--- src/rtl/mem_lsu_if.sv ---
// Bundle of the LSU request/response channels and the data-memory port.
// The slave modport is the LSU's view; the master modport is the environment (pipeline plus memory).
interface mem_lsu_if;
   logic        req_valid;
   logic        req_ready;
   logic        req_we;
   logic [2:0]  req_funct3;
   logic [31:0] req_addr;
   logic [31:0] req_wdata;
   logic        rsp_valid;
   logic        rsp_ready;
   logic [31:0] rsp_rdata;
   logic [1:0]  rsp_err;
   logic        dm_wr;
   logic [5:0]  dm_addr;
   logic [31:0] dm_din;
   logic [2:0]  dm_type;
   logic [31:0] dm_dout;

   modport slave (
      input  req_valid, req_we, req_funct3, req_addr, req_wdata, rsp_ready, dm_dout,
      output req_ready, rsp_valid, rsp_rdata, rsp_err, dm_wr, dm_addr, dm_din, dm_type
   );

   modport master (
      output req_valid, req_we, req_funct3, req_addr, req_wdata, rsp_ready, dm_dout,
      input  req_ready, rsp_valid, rsp_rdata, rsp_err, dm_wr, dm_addr, dm_din, dm_type
   );
endinterface

--- src/rtl/mem_lsu.sv ---
// Load/store unit sequencing one request at a time into a 64-byte data memory.
// Optional feature macro: LSU_MISALIGN_TRAP_EN (traps misaligned half/word accesses with error 01).
module mem_lsu #(
   parameter int WAIT_CYCLES = 1
) (
   input logic      clk,
   input logic      rstn,
   mem_lsu_if.slave bus
);

   typedef enum logic [2:0] {
      S_IDLE  = 3'd0,
      S_SETUP = 3'd1,
      S_WAIT  = 3'd2,
      S_XFER  = 3'd3,
      S_RESP  = 3'd4
   } state_t;

   localparam logic       HAS_WAIT = (WAIT_CYCLES > 0);
   localparam logic [3:0] WAIT_LD  = (WAIT_CYCLES > 0) ? 4'(WAIT_CYCLES - 1) : 4'd0;

   state_t      r_state;
   logic        r_req_ready;
   logic        r_rsp_valid;
   logic [31:0] r_rsp_rdata;
   logic [1:0]  r_rsp_err;
   logic        r_dm_wr;
   logic [5:0]  r_dm_addr;
   logic [31:0] r_dm_din;
   logic [2:0]  r_dm_type;
   logic        r_we;
   logic [3:0]  r_cnt;

   logic [2:0]  w_size;
   logic [6:0]  w_end;
   logic        w_illegal;
   logic        w_range;
   logic        w_misalign;
   logic [1:0]  w_err;

   // Access size in bytes; funct3[1:0] selects b/h/w for both signed and unsigned forms.
   function automatic logic [2:0] f3_size(input logic [2:0] f3);
      case (f3[1:0])
         2'b00:   f3_size = 3'd1;
         2'b01:   f3_size = 3'd2;
         2'b10:   f3_size = 3'd4;
         default: f3_size = 3'd1;
      endcase
   endfunction

   function automatic logic [2:0] f3_type(input logic [2:0] f3);
      case (f3)
         3'b000:  f3_type = 3'b011;
         3'b001:  f3_type = 3'b001;
         3'b010:  f3_type = 3'b000;
         3'b100:  f3_type = 3'b100;
         3'b101:  f3_type = 3'b010;
         default: f3_type = 3'b000;
      endcase
   endfunction

   // Request classification, evaluated on the live request inputs while idle.
   always_comb begin
      w_size    = f3_size(bus.req_funct3);
      w_end     = {1'b0, bus.req_addr[5:0]} + {4'b0000, w_size} - 7'd1;
      w_illegal = 1'b0;
      case (bus.req_funct3)
         3'b000, 3'b001, 3'b010: w_illegal = 1'b0;
         3'b100, 3'b101:         w_illegal = bus.req_we;
         default:                w_illegal = 1'b1;
      endcase
      w_range = (bus.req_addr[31:6] != 26'd0) || (w_end > 7'd63);
`ifdef LSU_MISALIGN_TRAP_EN
      w_misalign = ((w_size == 3'd2) && bus.req_addr[0]) ||
                   ((w_size == 3'd4) && (bus.req_addr[1:0] != 2'b00));
`else
      w_misalign = 1'b0;
`endif
      if (w_illegal) begin
         w_err = 2'b11;
      end else if (w_range) begin
         w_err = 2'b10;
      end else if (w_misalign) begin
         w_err = 2'b01;
      end else begin
         w_err = 2'b00;
      end
   end

   // Control FSM; every output is a register updated on the transition into the state that shows it.
   always_ff @(posedge clk or negedge rstn) begin
      if (!rstn) begin
         r_state     <= S_IDLE;
         r_req_ready <= 1'b1;
         r_rsp_valid <= 1'b0;
         r_rsp_rdata <= 32'd0;
         r_rsp_err   <= 2'b00;
         r_dm_wr     <= 1'b0;
         r_dm_addr   <= 6'd0;
         r_dm_din    <= 32'd0;
         r_dm_type   <= 3'b000;
         r_we        <= 1'b0;
         r_cnt       <= 4'd0;
      end else begin
         case (r_state)
            S_IDLE: begin
               if (bus.req_valid && r_req_ready) begin
                  r_req_ready <= 1'b0;
                  r_we        <= bus.req_we;
                  r_rsp_rdata <= 32'd0;
                  r_rsp_err   <= w_err;
                  if (w_err != 2'b00) begin
                     // Rejected requests bypass the memory entirely.
                     r_rsp_valid <= 1'b1;
                     r_state     <= S_RESP;
                  end else begin
                     r_dm_addr <= bus.req_addr[5:0];
                     r_dm_type <= f3_type(bus.req_funct3);
                     r_dm_din  <= bus.req_we ? bus.req_wdata : 32'd0;
                     r_state   <= S_SETUP;
                  end
               end
            end
            S_SETUP: begin
               if (HAS_WAIT) begin
                  r_cnt   <= WAIT_LD;
                  r_state <= S_WAIT;
               end else begin
                  r_dm_wr <= r_we;
                  r_state <= S_XFER;
               end
            end
            S_WAIT: begin
               if (r_cnt == 4'd0) begin
                  r_dm_wr <= r_we;
                  r_state <= S_XFER;
               end else begin
                  r_cnt <= r_cnt - 4'd1;
               end
            end
            S_XFER: begin
               r_dm_wr     <= 1'b0;
               r_rsp_valid <= 1'b1;
               if (!r_we) begin
                  r_rsp_rdata <= bus.dm_dout;
               end
               r_state <= S_RESP;
            end
            S_RESP: begin
               if (bus.rsp_ready) begin
                  r_rsp_valid <= 1'b0;
                  r_req_ready <= 1'b1;
                  r_dm_addr   <= 6'd0;
                  r_dm_din    <= 32'd0;
                  r_dm_type   <= 3'b000;
                  r_state     <= S_IDLE;
               end
            end
            default: begin
               r_state     <= S_IDLE;
               r_req_ready <= 1'b1;
               r_rsp_valid <= 1'b0;
               r_dm_wr     <= 1'b0;
            end
         endcase
      end
   end

   assign bus.req_ready = r_req_ready;
   assign bus.rsp_valid = r_rsp_valid;
   assign bus.rsp_rdata = r_rsp_rdata;
   assign bus.rsp_err   = r_rsp_err;
   assign bus.dm_wr     = r_dm_wr;
   assign bus.dm_addr   = r_dm_addr;
   assign bus.dm_din    = r_dm_din;
   assign bus.dm_type   = r_dm_type;

endmodule
--- src/flat_wrapper.sv ---
// flat-port wrapper written by rule: the top's interface ports become plain ports
module mem_lsu_flat 
#(
   parameter int WAIT_CYCLES = 1
)
  (clk, rstn, bus_req_valid, bus_req_we, bus_req_funct3, bus_req_addr, bus_req_wdata, bus_rsp_ready, bus_dm_dout, bus_req_ready, bus_rsp_valid, bus_rsp_rdata, bus_rsp_err, bus_dm_wr, bus_dm_addr, bus_dm_din, bus_dm_type);
  mem_lsu_if bus_i ();
  input logic clk;
  input logic rstn;
  input wire logic [$bits(bus_i.req_valid)-1:0] bus_req_valid;
  input wire logic [$bits(bus_i.req_we)-1:0] bus_req_we;
  input wire logic [$bits(bus_i.req_funct3)-1:0] bus_req_funct3;
  input wire logic [$bits(bus_i.req_addr)-1:0] bus_req_addr;
  input wire logic [$bits(bus_i.req_wdata)-1:0] bus_req_wdata;
  input wire logic [$bits(bus_i.rsp_ready)-1:0] bus_rsp_ready;
  input wire logic [$bits(bus_i.dm_dout)-1:0] bus_dm_dout;
  output wire logic [$bits(bus_i.req_ready)-1:0] bus_req_ready;
  output wire logic [$bits(bus_i.rsp_valid)-1:0] bus_rsp_valid;
  output wire logic [$bits(bus_i.rsp_rdata)-1:0] bus_rsp_rdata;
  output wire logic [$bits(bus_i.rsp_err)-1:0] bus_rsp_err;
  output wire logic [$bits(bus_i.dm_wr)-1:0] bus_dm_wr;
  output wire logic [$bits(bus_i.dm_addr)-1:0] bus_dm_addr;
  output wire logic [$bits(bus_i.dm_din)-1:0] bus_dm_din;
  output wire logic [$bits(bus_i.dm_type)-1:0] bus_dm_type;
  assign bus_i.req_valid = bus_req_valid;
  assign bus_i.req_we = bus_req_we;
  assign bus_i.req_funct3 = bus_req_funct3;
  assign bus_i.req_addr = bus_req_addr;
  assign bus_i.req_wdata = bus_req_wdata;
  assign bus_i.rsp_ready = bus_rsp_ready;
  assign bus_i.dm_dout = bus_dm_dout;
  assign bus_req_ready = bus_i.req_ready;
  assign bus_rsp_valid = bus_i.rsp_valid;
  assign bus_rsp_rdata = bus_i.rsp_rdata;
  assign bus_rsp_err = bus_i.rsp_err;
  assign bus_dm_wr = bus_i.dm_wr;
  assign bus_dm_addr = bus_i.dm_addr;
  assign bus_dm_din = bus_i.dm_din;
  assign bus_dm_type = bus_i.dm_type;
  mem_lsu #(.WAIT_CYCLES(WAIT_CYCLES)) u_core (.clk(clk), .rstn(rstn), .bus(bus_i));
endmodule
--- config.mk ---
export PLATFORM = asap7
export DESIGN_NAME = mem_lsu_flat
export DESIGN_NICKNAME = d
export VERILOG_FILES = /design/src/rtl/mem_lsu_if.sv /design/src/rtl/mem_lsu.sv /design/src/flat_wrapper.sv
export SDC_FILE = /design/constraint.sdc
export NUM_CORES = 1
export LEC_CHECK = 0
export BUFFER_PORTS_ARGS = -buffer_cell BUFx3_ASAP7_75t_R
export CAP_MARGIN = 20
export CELL_PAD_IN_SITES_DETAIL_PLACEMENT = 1
export CELL_PAD_IN_SITES_GLOBAL_PLACEMENT = 2
export CORE_MARGIN = 2.5
export CORE_UTILIZATION = 34
export CORNER = TC
export CTS_CLUSTER_DIAMETER = 15
export DETAILED_ROUTE_END_ITERATION = 16
export PLACE_DENSITY = 0.95
export RECOVER_POWER = 25
export SKIP_LAST_GASP = 1
export SYNTH_ARGS = -nofsm -noshare
export SYNTH_HDL_FRONTEND = slang
export SYNTH_SLANG_ARGS = --single-unit
--- constraint.sdc ---
# times in ps, capacitances in fF
create_clock -name clk -period 600 [get_ports clk]
set_input_delay 60 -clock clk [delete_from_list [all_inputs] [get_ports clk]]
set_output_delay 60 -clock clk [all_outputs]
set_load 3 [all_outputs]
# Word level (Yosys, flattened, before mapping)
# Index checks and enable logic that the tools add are counted.
# totals
wordCells,94
inputBits,104
output_inout_bits,78
reg_bits,86
# op_classes
bitwise,3
n_reduce_logical,23
eq_ne,17
mux,36
addsub,3
n_lt_le_gt_ge,1
# op_table
op,n
32-bit 2-to-1 mux,6
32-bit one-hot mux with 2 select lines,2
26-bit nonzero test,1
3-bit 2-to-1 mux,6
6-bit 2-to-1 mux,3
3-bit one-hot mux with 5 select lines,1
3-bit one-hot mux with 2 select lines,2
3-bit one-hot mux with 4 select lines,1
6-bit one-hot mux with 2 select lines,1
"3-bit by 2-bit == test with 1-bit output, second input constant",3
"3-bit == test, second input constant",3
3-bit AND reduction,3
3-bit OR reduction,3
"2-bit inequality test, second input constant",4
4-bit one-hot mux with 2 select lines,1
4-bit AND reduction,2
2-bit nonzero test,4
6-bit by 3-bit adder with 7-bit output,1
"7-bit by 6-bit > comparator with 1-bit output, second input constant",1
"7-bit by 1-bit subtractor with 7-bit output, second input constant",1
"3-bit by 1-bit == test with 1-bit output, second input constant",2
3-bit logical NOT,2
1-bit 2-to-1 mux,6
"2-bit by 1-bit inequality test with 1-bit output, second input constant",3
other kinds (14),21

# Depth between registers and ports, before layout
# Gate-level depths: netlist of run 1.
# logic_depth
word_depth,12
depth_mapped,9
mapped_depth_nobuf,6

# Least setup slack after synthesis of run 1
# No wires, ideal clock.
# synth_path
path_kind,input to register
startpoint,in bus_req_addr[25]
endpoint,reg u_core.r_dm_din[10] (netlist: u_core.bus.dm_din[10])
setup_time_ps,26.9
arrival_ps,315.6
path_buffers,1
stages,7
t_required_ps,573.1
slack_ps,257.4
cell_sequence,OR4x1 -> OR5x1 -> OR5x1 -> OA21x2 -> BUFx6f -> OR4x1 -> OAI21x1
# synth_via
elab_chain_len,7
# synth_rtl
item,line,source
start: declaration,flat_wrapper.sv:13,input wire logic [$bits(bus_i.req_addr)-1:0] bus_req_addr;
26-bit nonzero test,mem_lsu.sv:72,w_range = (bus.req_addr[31:6] != 26'd0) || (w_end > 7'd63);
1-bit logical OR,mem_lsu.sv:72,
2-bit 2-to-1 mux,mem_lsu.sv:81,end else if (w_range) begin
2-bit 2-to-1 mux,mem_lsu.sv:79,if (w_illegal) begin
2-bit nonzero test,mem_lsu.sv:112,if (w_err != 2'b00) begin
2-bit inequality test (no line),--,
4-bit AND reduction (no line),--,
end signal: assignment,mem_lsu.sv:119,r_dm_din <= bus.req_we ? bus.req_wdata : 32'd0;
end: declaration,mem_lsu.sv:29,logic [31:0] r_dm_din;
# Every way passes these cells.
# A chain may end at the register's enable or synchronous reset.

# Worst setup path after layout of run 1
# layout_path
startpoint,reg u_core.r_state[2]
endpoint,reg u_core.r_dm_din[27] (netlist: u_core.bus.dm_din[27])
# layout_via
elab_chain_len,3
word_cells_on_any_way,8
classes_between,eq/ne (4); mux (1); reduce/logical (3)
# layout_rtl
item,line,source
start: declaration,mem_lsu.sv:22,state_t r_state;
start signal: assignment,mem_lsu.sv:93,r_state <= S_IDLE;
start signal: assignment,mem_lsu.sv:115,r_state <= S_RESP;
start signal: assignment,mem_lsu.sv:120,r_state <= S_SETUP;
3-bit == test / 3-bit logical NOT (equally long branches),mem_lsu.sv:105,case (r_state)
2-bit inequality test (no line) (tied with other cells),--,
4-bit AND reduction (no line),--,
# Several ways; a longest one is shown, not always the timed one.

==> results.sh, run 1 <==
export IMPL_grt_pass1_wl_um=2840
export IMPL_worstMarginPinSlew_ps=242
export IMPL_cts_max_level=3
export IMPL_die_w_um=18.6
export IMPL_combPwrFrac_pct=11.2
export IMPL_fmax_mhz=2520
export IMPL_dieArea_um2=344
export IMPL_fin_worst_skew_ps=4.27
export IMPL_ys_seq_elements=86
export IMPL_whs_ps=17.5
export IMPL_wl_um=1900
export IMPL_num_vias=5073
export IMPL_clk_latency_ps=65
export IMPL_via_per_inst=6.22
export IMPL_core_area_um2=179
export IMPL_yosys_warnings=1
export IMPL_dpl_cell_area_um2=82.7
export IMPL_totalPowerFinal_mw=0.252
export IMPL_yosysTopAreaCellShare_pct=52.2
export IMPL_synth_area_leaders="DFFASRHQNx1 (52%), INVx1 (8.8%), OAI21x1 (8.0%)"
export IMPL_nNetsFinal=816
export IMPL_io_pins=182
export IMPL_cts_resized=0
export IMPL_outcome="finished, final reports clean"
export IMPL_stdcell_area_um2=84.5
export IMPL_cap_violations=0
export IMPL_async_flop_share_pct=100
export IMPL_synth_cells=458
export IMPL_hpwl_um=1520
export IMPL_drc=0
export IMPL_setup_slack_ps=203
export IMPL_worst_hold_path_type="in -> reg"
export IMPL_period_share_pct=66.2
export IMPL_internal_power_mw=0.176
export IMPL_cp_max_fo=41
export IMPL_grt_use_total_pct=6.60
export IMPL_finalSetupTns_ps=0
export IMPL_wl_per_cell_um=2.33
export IMPL_worstSetupPathType="reg -> reg"
export IMPL_ir_drop_mv=1.22
export IMPL_grt_pass1_vias=5046
export IMPL_die_h_um=18.6
export IMPL_cts_tree="built"
export IMPL_syn_to_final_growth_pct=35.3
export IMPL_cp_arrival_ps=441
export IMPL_end_kind="flop"
export IMPL_synth_yosys_seq_area_share_pct=52.2
export IMPL_yosysMostFrequentCell="INVx1"
export IMPL_synth_top_area_cell="DFFASRHQNx1"
export IMPL_synth_cell_types=27
export IMPL_antenna_cells=0
export IMPL_finalSetupViolCount=0
export IMPL_hold_violations=0
export IMPL_rows=49
export IMPL_clock_sinks=86
export IMPL_crit_required_ps=644
export IMPL_synth_area_um2=62.5
export IMPL_seq_power_share_pct=46.2
export IMPL_start_util_pct=35.0
export IMPL_grt_start_max_net_pins=49
export IMPL_netlist_top_cells_count="INVx1 (126), DFFASRHQNx1 (86), AO21x1 (44), OAI21x1 (43), OR4x1 (43)"
export IMPL_pwr_share_clk_pct=42.6
export IMPL_ant_nets=0
export IMPL_drive_gt1_share_pct=30.4
export IMPL_critPathLaunchType="flop"
export IMPL_fillers=1237
export IMPL_p_sw_share_pct=30.0
export IMPL_place_ws_ps=197
export IMPL_cts_clk_slew_worst_paths_ps=27
export IMPL_root_buffer="BUFx4"
export IMPL_power_leakage_nw=76.1
export IMPL_hold_buffers=0
export IMPL_ys_flop_type="DFFASRHQNx1"
export IMPL_cts_setup_buffers=0
export IMPL_syn_area_per_cell_um2=0.136
export IMPL_finalWeightedCongestion=0.568
export IMPL_power_switching_mw=0.0756
export IMPL_port_buffers=181
export IMPL_rsz0062_at_grt="no"
export IMPL_power_density_mw_per_mm2=2980
export IMPL_first_pass_iters=4
export IMPL_cts_buffers=9
export IMPL_slew_headroom_pct=24.4
export IMPL_grt_ovfl_total=0
export IMPL_slew_violations=0
export IMPL_drtIter0Drc=98
export IMPL_min_period_ps=397
export IMPL_ctsLongestPathBuffers=2
[per-stage QoR]
stage / std cells / util, %
after floorplan: 543 / -
after global placement: 799 / 46.3
after detailed placement: 799 / 46.3
after CTS: 815 / 47.3
after global routing: 815 / 47.3
final: 815 / 47.3
[cells by family (layout without fill, tap and decap cells)]
group | count (synthesis) | after routing | share of synthesized area [%]
buffers and inverters | 152 | 326 | 12.7
and+or+nand+nor | 117 | 117 | 17.9
AOI/OAI and AO/OA | 101 | 101 | 17.0
DFF | 86 | 86 | 52.2
other | 1 | 86 | 0.0700
xor gates and xnor gates | 1 | 1 | 0.257
[metal layers]
metal  wire [um]  vias to the layer above  part of all wire [%]  global-route usage, %
M7             0                        -                     0                      0
M6             0                        0                     0                      0
M5           166                        0                   8.7                   3.64
M4           296                       95                    16                   4.81
M3           761                      360                    40                   11.2
M2           675                     2714                    36                   13.3
M1             -                     1904                     -                      -
[power groups by stage]
stage	combinational (mW)	sequential, mW	clock [mW]
final	0.0282	0.116	0.107
after global routing	0.0299	0.116	0.116
after CTS	0.0282	0.116	0.110
after detailed placement	0.0282	0.120	0
after global placement	0.0279	0.120	0
after floorplan	0.00786	0.120	0
[flip-flops by register name, summed over array words and instances (netlist names)]
register,flops
u_core.bus.rsp_rdata,32
u_core.r_we,1
u_core.bus.dm_type,3
u_core.bus.req_ready,1
u_core.r_cnt,4
u_core.bus.rsp_err,2
u_core.bus.dm_addr,6
u_core.bus.dm_din,32
u_core.r_state,3
u_core.bus.dm_wr,1
u_core.bus.rsp_valid,1
[worst paths after layout]
| kind | from | depth (start not counted) | slack, ps | endpoint |
|---|---|---|---|---|
| min reg2reg | u_core.bus.dm_din[3] | 1 | 55 | u_core.bus.dm_din[3] |
| min | bus_req_wdata[12] | 4 | 17 | u_core.bus.dm_din[12] |
| max in group asynchronous | rstn | 2 | 406 | u_core.bus.rsp_err[1] |
| max reg2reg | u_core.r_state[2] | 6 | 203 | u_core.bus.dm_din[27] |
| max | u_core.r_state[2] | 6 | 203 | u_core.bus.dm_din[27] |
| min in group asynchronous | rstn | 1 | 18 | u_core.bus.dm_din[9] |
[placed cells by master (no fill, tap or decap), types with 9 or more instances in the layout]
cell type / count
BUFx4: 9
OAI21x1: 43
INVx1: 126
TIEHIx1: 86
AND2x2: 10
OR4x1: 43
DFFASRHQNx1: 86
BUFx3: 182
AO21x1: 44
NAND2x1: 9
AND3x1: 40
[critical path: stages (launching register included)]
cell and delay, ps:
DFFASRHQNx1 93, INVx1 34, AND2x2 30, OR3x1 50
NAND2x1 32, NOR2x2 85, OAI21x1 35
[area by class of cell]
class | instances | area (um2) | area share, %
multi-input combinational | 219 | 21.9 | 25.9
tie | 86 | 3.76 | 4.45
clock inverter | 5 | 0.481 | 0.569
tap | 98 | 2.86 | 3.38
sequential | 86 | 32.6 | 38.6
inverter | 126 | 5.51 | 6.52
clock buffer | 11 | 1.33 | 1.57
timing repair buffer | 184 | 16.1 | 19.0
(Power assumes the default switching activity.)
==> run 2, diff against run 1 <==
--- a/config.mk
+++ b/config.mk
@@ -10,11 +10,11 @@
 export CELL_PAD_IN_SITES_DETAIL_PLACEMENT = 1
 export CELL_PAD_IN_SITES_GLOBAL_PLACEMENT = 2
 export CORE_MARGIN = 2.5
-export CORE_UTILIZATION = 34
+export CORE_UTILIZATION = 31
 export CORNER = TC
 export CTS_CLUSTER_DIAMETER = 15
 export DETAILED_ROUTE_END_ITERATION = 16
-export PLACE_DENSITY = 0.95
+export PLACE_DENSITY = 0.93
 export RECOVER_POWER = 25
 export SKIP_LAST_GASP = 1
 export SYNTH_ARGS = -nofsm -noshare
==> constraint.sdc (replaced) <==
# times in ps, capacitances in fF
create_clock -name clk -period 380 [get_ports clk]
set_input_delay 38 -clock clk [delete_from_list [all_inputs] [get_ports clk]]
set_output_delay 38 -clock clk [all_outputs]
set_load 3 [all_outputs]
==> run 2 against run 1 <==
Net effect:
- die area up 7.0%
- sequential share of layout area shrank 2.7 points
- global-route usage fell by 0.16 points
- non-clock buffer count grew 84
- wire length increased by 5.2%
- clock power increased by 50%
==> results.sh, run 2 (synthesis results as in run 1) <==
export IMPL_cpMostUsedCell="BUFx6f"
export IMPL_layout_common_cells="BUFx3 (188), INVx1 (126), DFFASRHQNx1 (86), TIEHIx1 (86), BUFx2 (78)"
export IMPL_post_route_util_pct=46.7
export IMPL_cp_num_buf_inv=3
export IMPL_grtUsagem4_pct=3.17
export IMPL_dieArea_um2=368
export IMPL_via_per_inst=6.01
export IMPL_hold_violations=0
export IMPL_cp_cell_sequence="BUFx3, AND3x1, OR3x1, NAND2x1, BUFx6f, NOR2x2, BUFx6f, OAI21x1"
export IMPL_p_sw_share_pct=29.4
export IMPL_fillers=1376
export IMPL_min_period_ps=336
export IMPL_cts_setup_buffers=0
export IMPL_nNetsFinal=900
export IMPL_cts_max_level=3
export IMPL_clock_sinks=86
export IMPL_io_pins=182
export IMPL_cts_tree="built"
export IMPL_cts_buffers=9
export IMPL_seq_power_share_pct=45.6
export IMPL_crit_family="simple AND/OR/NAND/NOR gates"
export IMPL_power_leakage_nw=83.4
export IMPL_core_area_um2=195
export IMPL_combPwrFrac_pct=14.4
export IMPL_clk_latency_ps=65
export IMPL_grt_busiest_layer="M2"
export IMPL_seqCellArea_um2=32.6
export IMPL_cp_arrival_ps=382
export IMPL_cp_max_fo=29
export IMPL_root_buffer="BUFx4"
export IMPL_grt_pass1_wl_um=2990
export IMPL_outcome="finished, final reports clean"
export IMPL_cts_clk_slew_worst_paths_ps=28
export IMPL_rsz0062_at_grt="no"
export IMPL_wl_per_cell_um=2.21
export IMPL_drc=0
export IMPL_ctsLongestPathBuffers=2
export IMPL_num_vias=5430
export IMPL_slew_violations=0
export IMPL_period_share_pct=88.3
export IMPL_critPathLaunchType="flop"
export IMPL_slowest_stage="DFFASRHQNx1"
export IMPL_gr_usage_m2_pct=12.8
export IMPL_rows=51
export IMPL_dpl_cell_area_um2=83.8
export IMPL_pwr_share_clk_pct=40.0
export IMPL_fmax_mhz=2980
export IMPL_internal_power_mw=0.285
export IMPL_die_h_um=19.2
export IMPL_die_w_um=19.2
export IMPL_grt_pass1_vias=5490
export IMPL_syn_to_final_growth_pct=45.6
export IMPL_wl_um=2000
export IMPL_totalPowerFinal_mw=0.403
export IMPL_port_buffers=181
export IMPL_end_kind="flop"
export IMPL_multiInputGateArea_um2=21.9
export IMPL_whs_ps=6.52
export IMPL_ant_nets=0
export IMPL_finalWeightedCongestion=0.529
export IMPL_antenna_cells=0
export IMPL_slew_headroom_pct=27.0
export IMPL_grt_ovfl_total=0
export IMPL_slowest_delay_ps=65
export IMPL_worstSetupPathType="reg -> reg"
export IMPL_start_util_pct=32.1
export IMPL_worstMarginPinSlew_ps=234
export IMPL_drtIter0Drc=80
export IMPL_hpwl_um=1560
export IMPL_grt_start_max_net_pins=50
export IMPL_power_switching_mw=0.119
export IMPL_worst_hold_path_type="in -> reg"
export IMPL_stdcell_area_um2=91.0
export IMPL_layout_commonest_cell="BUFx3"
export IMPL_ir_drop_mv=1.69
export IMPL_power_density_mw_per_mm2=4430
export IMPL_m3_usage_pct=12.3
export IMPL_finalSetupTns_ps=0
export IMPL_first_pass_iters=3
export IMPL_finalSetupViolCount=0
export IMPL_drive_gt1_share_pct=37.7
export IMPL_grt_use_total_pct=6.44
export IMPL_cap_violations=0
export IMPL_crit_required_ps=426
export IMPL_fin_worst_skew_ps=4.59
[run 2: cell types whose count changed in the layout (fill, tap and decap cells not counted)]
cell / delta
INVx4: -1
BUFx2: +76
BUFx3: +6
INVx5: -1
BUFx10: -2
INVx3: +1
BUFx6f: +3
BUFx8: +2
[run 2: metrics by stage]
| step | worst slack [ps] | cells |
|---|---|---|
| floorplan | 59.4 | 543 |
| global placement | 31.7 | 812 |
| detailed placement | 29.2 | 812 |
| CTS | 50.1 | 898 |
| global route | 31.5 | 903 |
| finish | 44.3 | 903 |
[run 2: cell type report]
| type | count | area share, % |
|---|---|---|
| Sequential cell | 86 | 35.8 |
| Timing Repair Buffer | 268 | 24.7 |
| Tie cell | 86 | 4.14 |
| Inverter | 126 | 6.06 |
| Clock inverter | 4 | 0.401 |
| Clock buffer | 12 | 1.47 |
| Multi-Input combinational cell | 219 | 24.1 |
| Tap cell | 102 | 3.27 |
[run 2: what timing repair did]
action	in CTS	in global routing
resized for setup	0	0
hold endpoints to repair	114	5
hold buffers	70	5
setup endpoints to repair	0	0
[run 2: worst paths after layout]
check	slack (ps)	from	end	cells after the start
worst max register to register	44	u_core.r_state[2]	u_core.bus.dm_din[23]	8
worst min-delay path	7	bus_req_funct3[0]	u_core.bus.dm_type[2]	3
max in group asynchronous	203	rstn	u_core.bus.rsp_rdata[12]	4
worst max-delay path	44	u_core.r_state[2]	u_core.bus.dm_din[23]	8
min in group asynchronous	39	rstn	u_core.bus.dm_din[25]	3
worst min register to register	55	u_core.bus.dm_addr[5]	u_core.bus.dm_addr[5]	1
[run 2: per-layer routing]
| layer | vias up | wire, um | part of all wire (%) |
|---|---|---|---|
| M7 | - | 0 | 0 |
| M6 | 0 | 0 | 0 |
| M5 | 0 | 159 | 8.0 |
| M4 | 105 | 210 | 11 |
| M3 | 342 | 900 | 45 |
| M2 | 2911 | 726 | 36 |
| M1 | 2072 | - | - |
[run 2: worst min-delay path, delay by kind of cell]
kind / cells / cell delay [ps]
AND/OR/NAND/NOR: 1 / 23
AO/OA/AOI/OAI: 1 / 10
buffers and inverters: 1 / 17
[run 2: power by group through the flow]
stage          sequential [mW]  combinational, mW  clock, mW
3_3_place_gp             0.190             0.0443          0
6_report                 0.184             0.0583      0.161
3_5_place_dp             0.190             0.0447          0
2_1_floorplan            0.190             0.0124          0
5_1_grt                  0.184             0.0615      0.174
4_1_cts                  0.184             0.0573      0.165
==> run 3, diff against run 2 <==
==> constraint.sdc (replaced) <==
# times in ps, capacitances in fF
create_clock -name clk -period 380 [get_ports clk]
set_input_delay 95 -clock clk [delete_from_list [all_inputs] [get_ports clk]]
set_output_delay 95 -clock clk [all_outputs]
set_load 3 [all_outputs]
==> run 3 against run 2 <==
Net effect:
- worst hold slack better by 48 ps
- utilization shrank 2.3 points
- combinational power fell by 22%
- global-route usage is 0.22 points lower
- largest power group unchanged
- cell count down 7.3%
- critical endpoint is now u_core.bus.dm_din[10]
==> results.sh, run 3 (synthesis results as in run 1) <==
export IMPL_outcome="finished, final reports clean"
export IMPL_placedCellCount=821
export IMPL_worstMarginPinSlew_ps=206
export IMPL_fin_worst_skew_ps=4.03
export IMPL_die_w_um=19.2
export IMPL_period_share_pct=88.8
export IMPL_fin_cells=837
export IMPL_cts_clk_slew_worst_paths_ps=26
export IMPL_cts_resized=0
export IMPL_post_route_util_pct=44.3
export IMPL_finalSetupViolCount=0
export IMPL_cp_arrival_ps=382
export IMPL_r2r_start="u_core.r_state[0]"
export IMPL_grt_pass1_wl_um=2900
export IMPL_clk_latency_ps=65
export IMPL_grt_use_total_pct=6.22
export IMPL_min_delay_start="bus_req_wdata[25]"
export IMPL_cp_max_fo=17
export IMPL_finalWeightedCongestion=0.545
export IMPL_fmax_mhz=2960
export IMPL_num_vias=5174
export IMPL_power_density_mw_per_mm2=4540
export IMPL_dieArea_um2=368
export IMPL_cts_setup_buffers=0
export IMPL_clock_sinks=86
export IMPL_hpwl_um=1590
export IMPL_r2r_cells=6
export IMPL_cts_tree="built"
export IMPL_cts_buffers=9
export IMPL_root_buffer="BUFx4"
export IMPL_worst_hold_path_type="in -> reg"
export IMPL_antenna_cells=0
export IMPL_core_area_um2=195
export IMPL_crit_required_ps=425
export IMPL_syn_to_final_growth_pct=38.3
export IMPL_grt_ovfl_total=0
export IMPL_wl_per_cell_um=2.29
export IMPL_first_pass_iters=3
export IMPL_hold_buffers=0
export IMPL_r2r_end="u_core.bus.rsp_rdata[26]"
export IMPL_drc=0
export IMPL_slew_headroom_pct=35.7
export IMPL_die_h_um=19.2
export IMPL_hold_depth=4
export IMPL_layout_common_cells="BUFx3 (194), INVx1 (126), DFFASRHQNx1 (86), TIEHIx1 (86), AO21x1 (44)"
export IMPL_rows=51
export IMPL_via_per_inst=6.18
export IMPL_end_kind="flop"
export IMPL_drive_gt1_share_pct=32.1
export IMPL_wl_um=1920
export IMPL_drtIter0Drc=133
export IMPL_port_buffers=181
export IMPL_grt_start_max_net_pins=45
export IMPL_ctsLongestPathBuffers=2
export IMPL_io_pins=182
export IMPL_ant_nets=0
export IMPL_rsz0062_at_grt="no"
export IMPL_slew_violations=0
export IMPL_nNetsFinal=834
export IMPL_hold_violations=0
export IMPL_fillers=1326
export IMPL_ir_drop_mv=1.48
export IMPL_rrSetupSlack_ps=75
export IMPL_start_util_pct=32.1
export IMPL_critPathLaunchType="input pin"
export IMPL_grt_pass1_vias=5246
export IMPL_cap_violations=0
export IMPL_cts_max_level=3
export IMPL_worstSetupPathType="in -> reg"
export IMPL_min_period_ps=338
export IMPL_layout_commonest_cell="BUFx3"
export IMPL_totalPowerFinal_mw=0.392
export IMPL_power_leakage_nw=80.2
export IMPL_hold_path_end="u_core.bus.dm_din[25]"
export IMPL_setup_slack_ps=42.5
export IMPL_place_ws_ps=-28.1
[run 3: changes by cell type in the layout (fill, tap and decap cells not counted)]
cell | before | now
BUFx10 | 0 | 1
BUFx2 | 78 | 4
BUFx3 | 188 | 194
BUFx6f | 3 | 5
BUFx8 | 2 | 1
INVx5 | 0 | 1
INVx6 | 1 | 0
[run 3: final cells by class]
cell class | count | area, um2 | share of cell area (%)
clock buffers | 12 | 1.37 | 1.59
clock inverters | 4 | 0.350 | 0.405
inverters | 126 | 5.51 | 6.38
multi-input cells | 219 | 21.9 | 25.4
flip-flops and latches | 86 | 32.6 | 37.7
well taps | 102 | 2.97 | 3.44
tie cells | 86 | 3.76 | 4.35
repair buffers | 202 | 17.9 | 20.7
[run 3: worst max path at each step]
stage | end | slack [ps] | depth (start not counted) | start
6_report | u_core.bus.dm_din[10] | 42 | 8 | bus_req_addr[25]
5_1_grt | u_core.bus.dm_din[21] | 38 | 9 | bus_req_addr[25]
4_1_cts | u_core.bus.dm_din[24] | 47 | 9 | bus_req_addr[25]
3_5_place_dp | u_core.bus.dm_din[21] | -28 | 8 | bus_req_addr[25]
3_3_place_gp | u_core.bus.dm_din[21] | -22 | 8 | bus_req_addr[25]
2_1_floorplan | u_core.bus.dm_din[10] | 2 | 7 | bus_req_addr[25]
[run 3: stage by stage]
stage                     TNS (ps)  area, um2  hold WS [ps]
after floorplan                  0       66.2          54.8
after global placement        -798       84.8          56.5
after detailed placement      -971       84.8          56.8
after CTS                        0       86.5          44.2
after global routing             0       86.4          49.2
final                            0       86.4          54.1
[run 3: metal layers]
metal  track usage (%)  wire length, um
M7                   0                0
M3                11.4              830
M2                12.5              685
M5                3.39              163
M6                   0                0
M4                3.50              236
[run 3: power by group]
group          switching (mW)  internal, mW
Clock                  0.0924        0.0702
Sequential                  0         0.184
Combinational          0.0221        0.0234
Total                   0.114         0.277
[run 3: critical path, stage by stage]
cell,delay (ps)
BUFx3,14
OR4x1,37
OR5x1,47
OR5x1,55
OA21x2,41
BUFx6f,30
OR4x1,44
OAI21x1,10
